<file path="config.mk">
export PLATFORM = asap7
export DESIGN_NAME = writeback
export DESIGN_NICKNAME = d
export VERILOG_FILES = /design/src/rtl/writeback_pkg.sv /design/src/rtl/writeback_regfile.sv /design/src/rtl/writeback.sv
export SDC_FILE = /design/constraint.sdc
export NUM_CORES = 2
export LEC_CHECK = 0
export BUFFER_PORTS_ARGS = -buffer_cell BUFx2_ASAP7_75t_R
export CAP_MARGIN = 10
export CELL_PAD_IN_SITES_DETAIL_PLACEMENT = 1
export CELL_PAD_IN_SITES_GLOBAL_PLACEMENT = 1
export CORE_UTILIZATION = 43
export CORNER = BC
export CTS_CLUSTER_DIAMETER = 50
export CTS_CLUSTER_SIZE = 40
export DETAILED_ROUTE_END_ITERATION = 8
export MAX_ROUTING_LAYER = M5
export PLACE_DENSITY = 0.86
export SYNTH_ARGS = -nofsm -noshare
export SYNTH_HDL_FRONTEND = slang
export SYNTH_SLANG_ARGS = --single-unit
</file>
<file path="constraint.sdc">
# times in ps, capacitances in fF
create_clock -name clk -period 260 [get_ports clk]
set_clock_uncertainty 10 [all_clocks]
set_input_delay 13 -clock clk [delete_from_list [all_inputs] [get_ports clk]]
set_output_delay 13 -clock clk [all_outputs]
set_load 2 [all_outputs]
</file>
<file path="src/rtl/writeback_pkg.sv">
// Shared pipeline definitions for the writeback stage: result-source encoding
// and the result-select helper also used by the memory-access stage.
package writeback_pkg;

  localparam int XLEN = 32;

  typedef enum logic [1:0] {
    RES_SRC_EXEC = 2'b00,
    RES_SRC_MEM  = 2'b01,
    RES_SRC_PC   = 2'b10,
    RES_SRC_RSVD = 2'b11
  } res_src_e;

  // The reserved encoding falls back to the ALU result.
  function automatic logic [XLEN-1:0] select_result(
    input logic [1:0]      src,
    input logic [XLEN-1:0] exec_data,
    input logic [XLEN-1:0] mem_data,
    input logic [XLEN-1:0] next_pc
  );
    case (res_src_e'(src))
      RES_SRC_MEM: return mem_data;
      RES_SRC_PC:  return next_pc;
      default:     return exec_data;
    endcase
  endfunction

endpackage

</file>
<file path="src/rtl/writeback_regfile.sv">
// 2-read/1-write integer register file with x0 hardwired to zero and
// same-cycle write-through bypass on both read ports.
module writeback_regfile
  import writeback_pkg::*;
#(
  parameter int NUM_REGS   = 32,
  parameter int RESET_REGS = 1,
  parameter int ADDR_W     = $clog2(NUM_REGS)
) (
  input  logic              clk,
  input  logic              reset,
  input  logic              we,
  input  logic [ADDR_W-1:0] waddr,
  input  logic [XLEN-1:0]   wdata,
  input  logic [ADDR_W-1:0] raddr1,
  input  logic [ADDR_W-1:0] raddr2,
  output logic [XLEN-1:0]   rdata1,
  output logic [XLEN-1:0]   rdata2
);

  logic [XLEN-1:0] regs [NUM_REGS];
  logic            write_ok;

  assign write_ok = we && (waddr != '0);

  generate
    if (RESET_REGS != 0) begin : g_reset_regs
      always_ff @(posedge clk or negedge reset) begin
        if (!reset) begin
          for (int i = 0; i < NUM_REGS; i++) regs[i] <= '0;
        end else if (write_ok) begin
          regs[waddr] <= wdata;
        end
      end
    end else begin : g_plain_regs
      // Without an array reset, still block writes while reset is held so an
      // in-flight commit is dropped rather than partially applied.
      always_ff @(posedge clk) begin
        if (reset && write_ok) regs[waddr] <= wdata;
      end
    end
  endgenerate

  function automatic logic [XLEN-1:0] read_port(input logic [ADDR_W-1:0] addr);
    if (addr == '0)                    return '0;
    else if (write_ok && addr == waddr) return wdata;
    else                               return regs[addr];
  endfunction

  always_comb begin
    rdata1 = read_port(raddr1);
    rdata2 = read_port(raddr2);
  end

endmodule

</file>
<file path="src/rtl/writeback.sv">
// Final pipeline stage: result select, register-file commit, commit bus for
// forwarding, and the Zicntr cycle/instret counters.
module writeback
  import writeback_pkg::*;
#(
  parameter int NUM_REGS   = 32,
  parameter int CNT_WIDTH  = 64,
  parameter int RESET_REGS = 1
) (
  input  logic                 clk,
  input  logic                 reset,
  input  logic                 stall,
  input  logic [XLEN-1:0]      exec_data_in,
  input  logic [XLEN-1:0]      mem_data_in,
  input  logic [XLEN-1:0]      next_pc_in,
  input  logic [1:0]           res_src_in,
  input  logic                 rd_write_enable_in,
  input  logic [4:0]           rd_write_addr_in,
  input  logic                 valid_in,
  input  logic [4:0]           rs1_addr,
  input  logic [4:0]           rs2_addr,
  output logic [XLEN-1:0]      rs1_data,
  output logic [XLEN-1:0]      rs2_data,
  output logic                 wb_we,
  output logic [4:0]           wb_addr,
  output logic [XLEN-1:0]      wb_data,
  output logic                 retire,
  output logic [CNT_WIDTH-1:0] cycle_count,
  output logic [CNT_WIDTH-1:0] instret_count
);

  logic                 commit;
  logic [CNT_WIDTH-1:0] cycle_q;
  logic [CNT_WIDTH-1:0] instret_q;

  // A stalled slot is held upstream, so it commits only once stall drops.
  assign commit  = valid_in && !stall;
  assign retire  = commit;
  assign wb_we   = commit && rd_write_enable_in && (rd_write_addr_in != 5'd0);
  assign wb_addr = rd_write_addr_in;
  assign wb_data = select_result(res_src_in, exec_data_in, mem_data_in, next_pc_in);

  writeback_regfile #(
    .NUM_REGS   (NUM_REGS),
    .RESET_REGS (RESET_REGS),
    .ADDR_W     (5)
  ) u_regfile (
    .clk    (clk),
    .reset  (reset),
    .we     (wb_we),
    .waddr  (wb_addr),
    .wdata  (wb_data),
    .raddr1 (rs1_addr),
    .raddr2 (rs2_addr),
    .rdata1 (rs1_data),
    .rdata2 (rs2_data)
  );

  always_ff @(posedge clk or negedge reset) begin
    if (!reset) begin
      cycle_q   <= '0;
      instret_q <= '0;
    end else begin
      cycle_q <= cycle_q + CNT_WIDTH'(1);
      if (commit) instret_q <= instret_q + CNT_WIDTH'(1);
    end
  end

  assign cycle_count   = cycle_q;
  assign instret_count = instret_q;

endmodule

</file>
==> flow_summary.toml <==
[run_status]
status = "complete, but fails checks"
violations = "negative setup slack"

[synth]
syn_area_per_cell_um2 = 0.1311
synth_area_um2 = 1023
synth.top_cell.area_share_pct = 41.52
ys_seq_area_share_pct = 41.52
synth_most_common_cell = "AO21x1"
ys_dominant_reg_cell = "DFFASRHQNx1"
ys_warn_count = 1
netlist_instances = 7800
synth_area_leaders = "DFFASRHQNx1 (42%), AO21x1 (11%), NOR2x1 (9.1%)"
synth_top_area_cell = "DFFASRHQNx1"
synth_cell_types = 40
synthTopCellsByCount = "AO21x1 (1,288), DFFASRHQNx1 (1,120), NOR2x1 (1,068)"
synth-async-reset-ratio_pct = 100.0
ys_ff_latch = 1120

[timing]
setup_slack_ps = -51.58
setup_violations = 73
timing.hold.ws_ps = 7.406
fmax_mhz = 3209
finalCriticalPeriod_ps = 311.6
period_share_pct = 119.8
worst_pin_slew_ps = 243.1
rsz0062_at_grt = "true"
hold_violations = 0
slew_violations = 0
relSlewSlack_pct = 24.05

[hold_path]
hold_path_class = "in -> reg"

[floorplan]
ios = 349
initial_core_util_pct = 43.20
rows = 180
core_area_um2 = 2367
dieArea_um2 = 2577
die_h_um = 50.77
die_w_um = 50.77

[drt]
drt_wl_total_um = 38440
viasPerCell = 8.851
drtAntennaViolNets = 0
m2_length_um = 10500
num_vias = 90620
wl_m4_um = 7787
wl_m3_um = 19210
first_pass_iters = 6
drt-initial-drc-count = 3199
drc_errors = 0
wl_per_cell_um = 3.755

[global_routing]
grt_overflow_total = 0
grt_max_degree = 75
grt_pass1_vias = 79570
grt_pass1_wl_um = 53790
grt_usage_pct = 22.23

[setup_path]
required_ps = 237
end_kind = "output port"
cp_common_cell = "OR3x1"
slowest_stage = "DFFASRHQNx1"
slowest_delay_ps = 55
critical_path_arrival_ps = 289
crit_buf_inv = 1
critPathLaunchType = "flip-flop"
reg2reg_slack_ps = -7
critPathTopFamily = "simple AND/OR/NAND/NOR gates"
critPathKind = "reg -> out"
worstPathCellList = "NAND2x1 -> OA211x2 -> OR3x1 -> AND4x1 -> OR3x1 -> AO32x2 -> BUFx6f"
cp_max_fo = 3

[power]
total_power_mw = 16.94
p_leak_nw = 692.2
worst_ir_drop_vdd_uv = 10410
powerDensity_nw_per_um2 = 14160

[clock_network]
clock_path_buffers = 3
cts_sinks = 1120
cts_tree = "built"
htree_levels = 1
cts_buffers = 31
clk_pin_slew_ps = 29
clock_latency_ps = 85
root_buffer = "BUFx16f"

[cells_and_area]
seq_area_um2 = 424.6
drive_above_1_share_pct = 30.97
utilization_pct = 50.53
multiInputGateArea_um2 = 517.5
syn_to_final_growth_pct = 16.96
final.fill_count = 15920
n_antenna_cell = 0
layout.nets = 9906

[placed_design]
routabilityCongestion = 0.7222
portBuffers = 348
place_hpwl_um = 26330

[run]
drv_cap = 0
-- cell usage in the layout, fill, tap and decap left out, drive strengths merged, types with 5 or more instances in the layout --
master,count
OA211,758
XNOR2,102
AO21,1288
OR4,210
OA33,8
AND2,208
INV,621
OR2,121
AOI211,43
AO221,56
AOI221,5
AOI22,12
AO22,8
NOR2,1069
AOI21,58
DFFASRHQN,1120
AND4,30
AO33,37
AND3,93
BUF,1605
NAND2,837
OR3,146
AO32,15
TIEHI,1120
OA21,145
OAI22,10
OR5,33
OAI21,21
-- tightest hold or removal path, stage by stage --
cell    delay (ps)
BUFx2           15
BUFx3           22
AND3x1          19
AND2x2          23
AO21x1          17
-- power breakdown --
group	leakage (nW)	switching (mW)	internal, mW
sequential	140	0.886	6.84
clock	13.9	2.08	1.57
combinational	538	2.70	2.87
total	692	5.66	11.3
-- final timing paths --
check / cells past startpoint / endpoint / startpoint
max: 7 / rs1_data[13] / u_regfile.regs[77]
min: 5 / u_regfile.regs[449] / rd_write_addr_in[0]
max reg2reg: 6 / instret_count[59] / instret_count[20]
min reg2reg: 1 / cycle_count[53] / cycle_count[53]
max in group asynchronous: 9 / u_regfile.regs[199] / reset
min in group asynchronous: 7 / u_regfile.regs[692] / reset
-- routing by layer --
metal / part of all wire [%] / track usage (%) / vias to the layer above
M1: - / - / 29300
M5: 2.5 / 2.325 / 0
M2: 27 / 38.26 / 50680
M3: 50 / 36.30 / 9875
M4: 20 / 6.340 / 764
M6: 0 / - / 0
M7: 0 / - / -
-- logic make-up (layout without fill, tap and decap cells) --
family,Yosys count,after routing,share of synthesized area [%]
DFF,1120,1120,41.52
other,1,1120,0.004277
xor gates and xnor gates,103,103,1.624
buffers and inverters,1358,2226,7.939
AOI/OAI and AO/OA,2465,2465,24.89
and+or+nand+nor,2753,2753,24.03
-- area by class of cell --
class | count | area share [%]
well taps | 451 | 1.100
inverters | 620 | 2.278
repair buffers | 1574 | 12.65
multi-input cells | 5321 | 43.26
flip-flops and latches | 1120 | 35.50
tie cells | 1120 | 4.096
clock buffers | 31 | 1.104
clock inverters | 1 | 0.01219
-- per-stage QoR --
step                TNS [ps]  instances  worst slack (ps)  area, um^2
global route           -2947      10240            -57.95        1196
CTS                    -2976      10180            -61.82        1191
floorplan             -3.916       8919            -1.425        1072
detailed placement    -718.2       9748            -20.60        1144
global placement      -648.8       9748            -19.15        1144
finish                 -2442      10240            -51.58        1196
-- registers in the layout (all words and copies together), names as in the netlist --
register / cells
u_regfile.regs: 992
instret_count: 64
cycle_count: 64
-- timing repair --
item                                   4_1_cts  5_1_grt
setup endpoints to repair                   86       90
resized for setup                           98       13
hold buffers                               204        0
pin swaps                                  253      125
endpoints found under the hold margin     1856        0
setup buffers                              197       57
(Power assumes the default switching activity.)
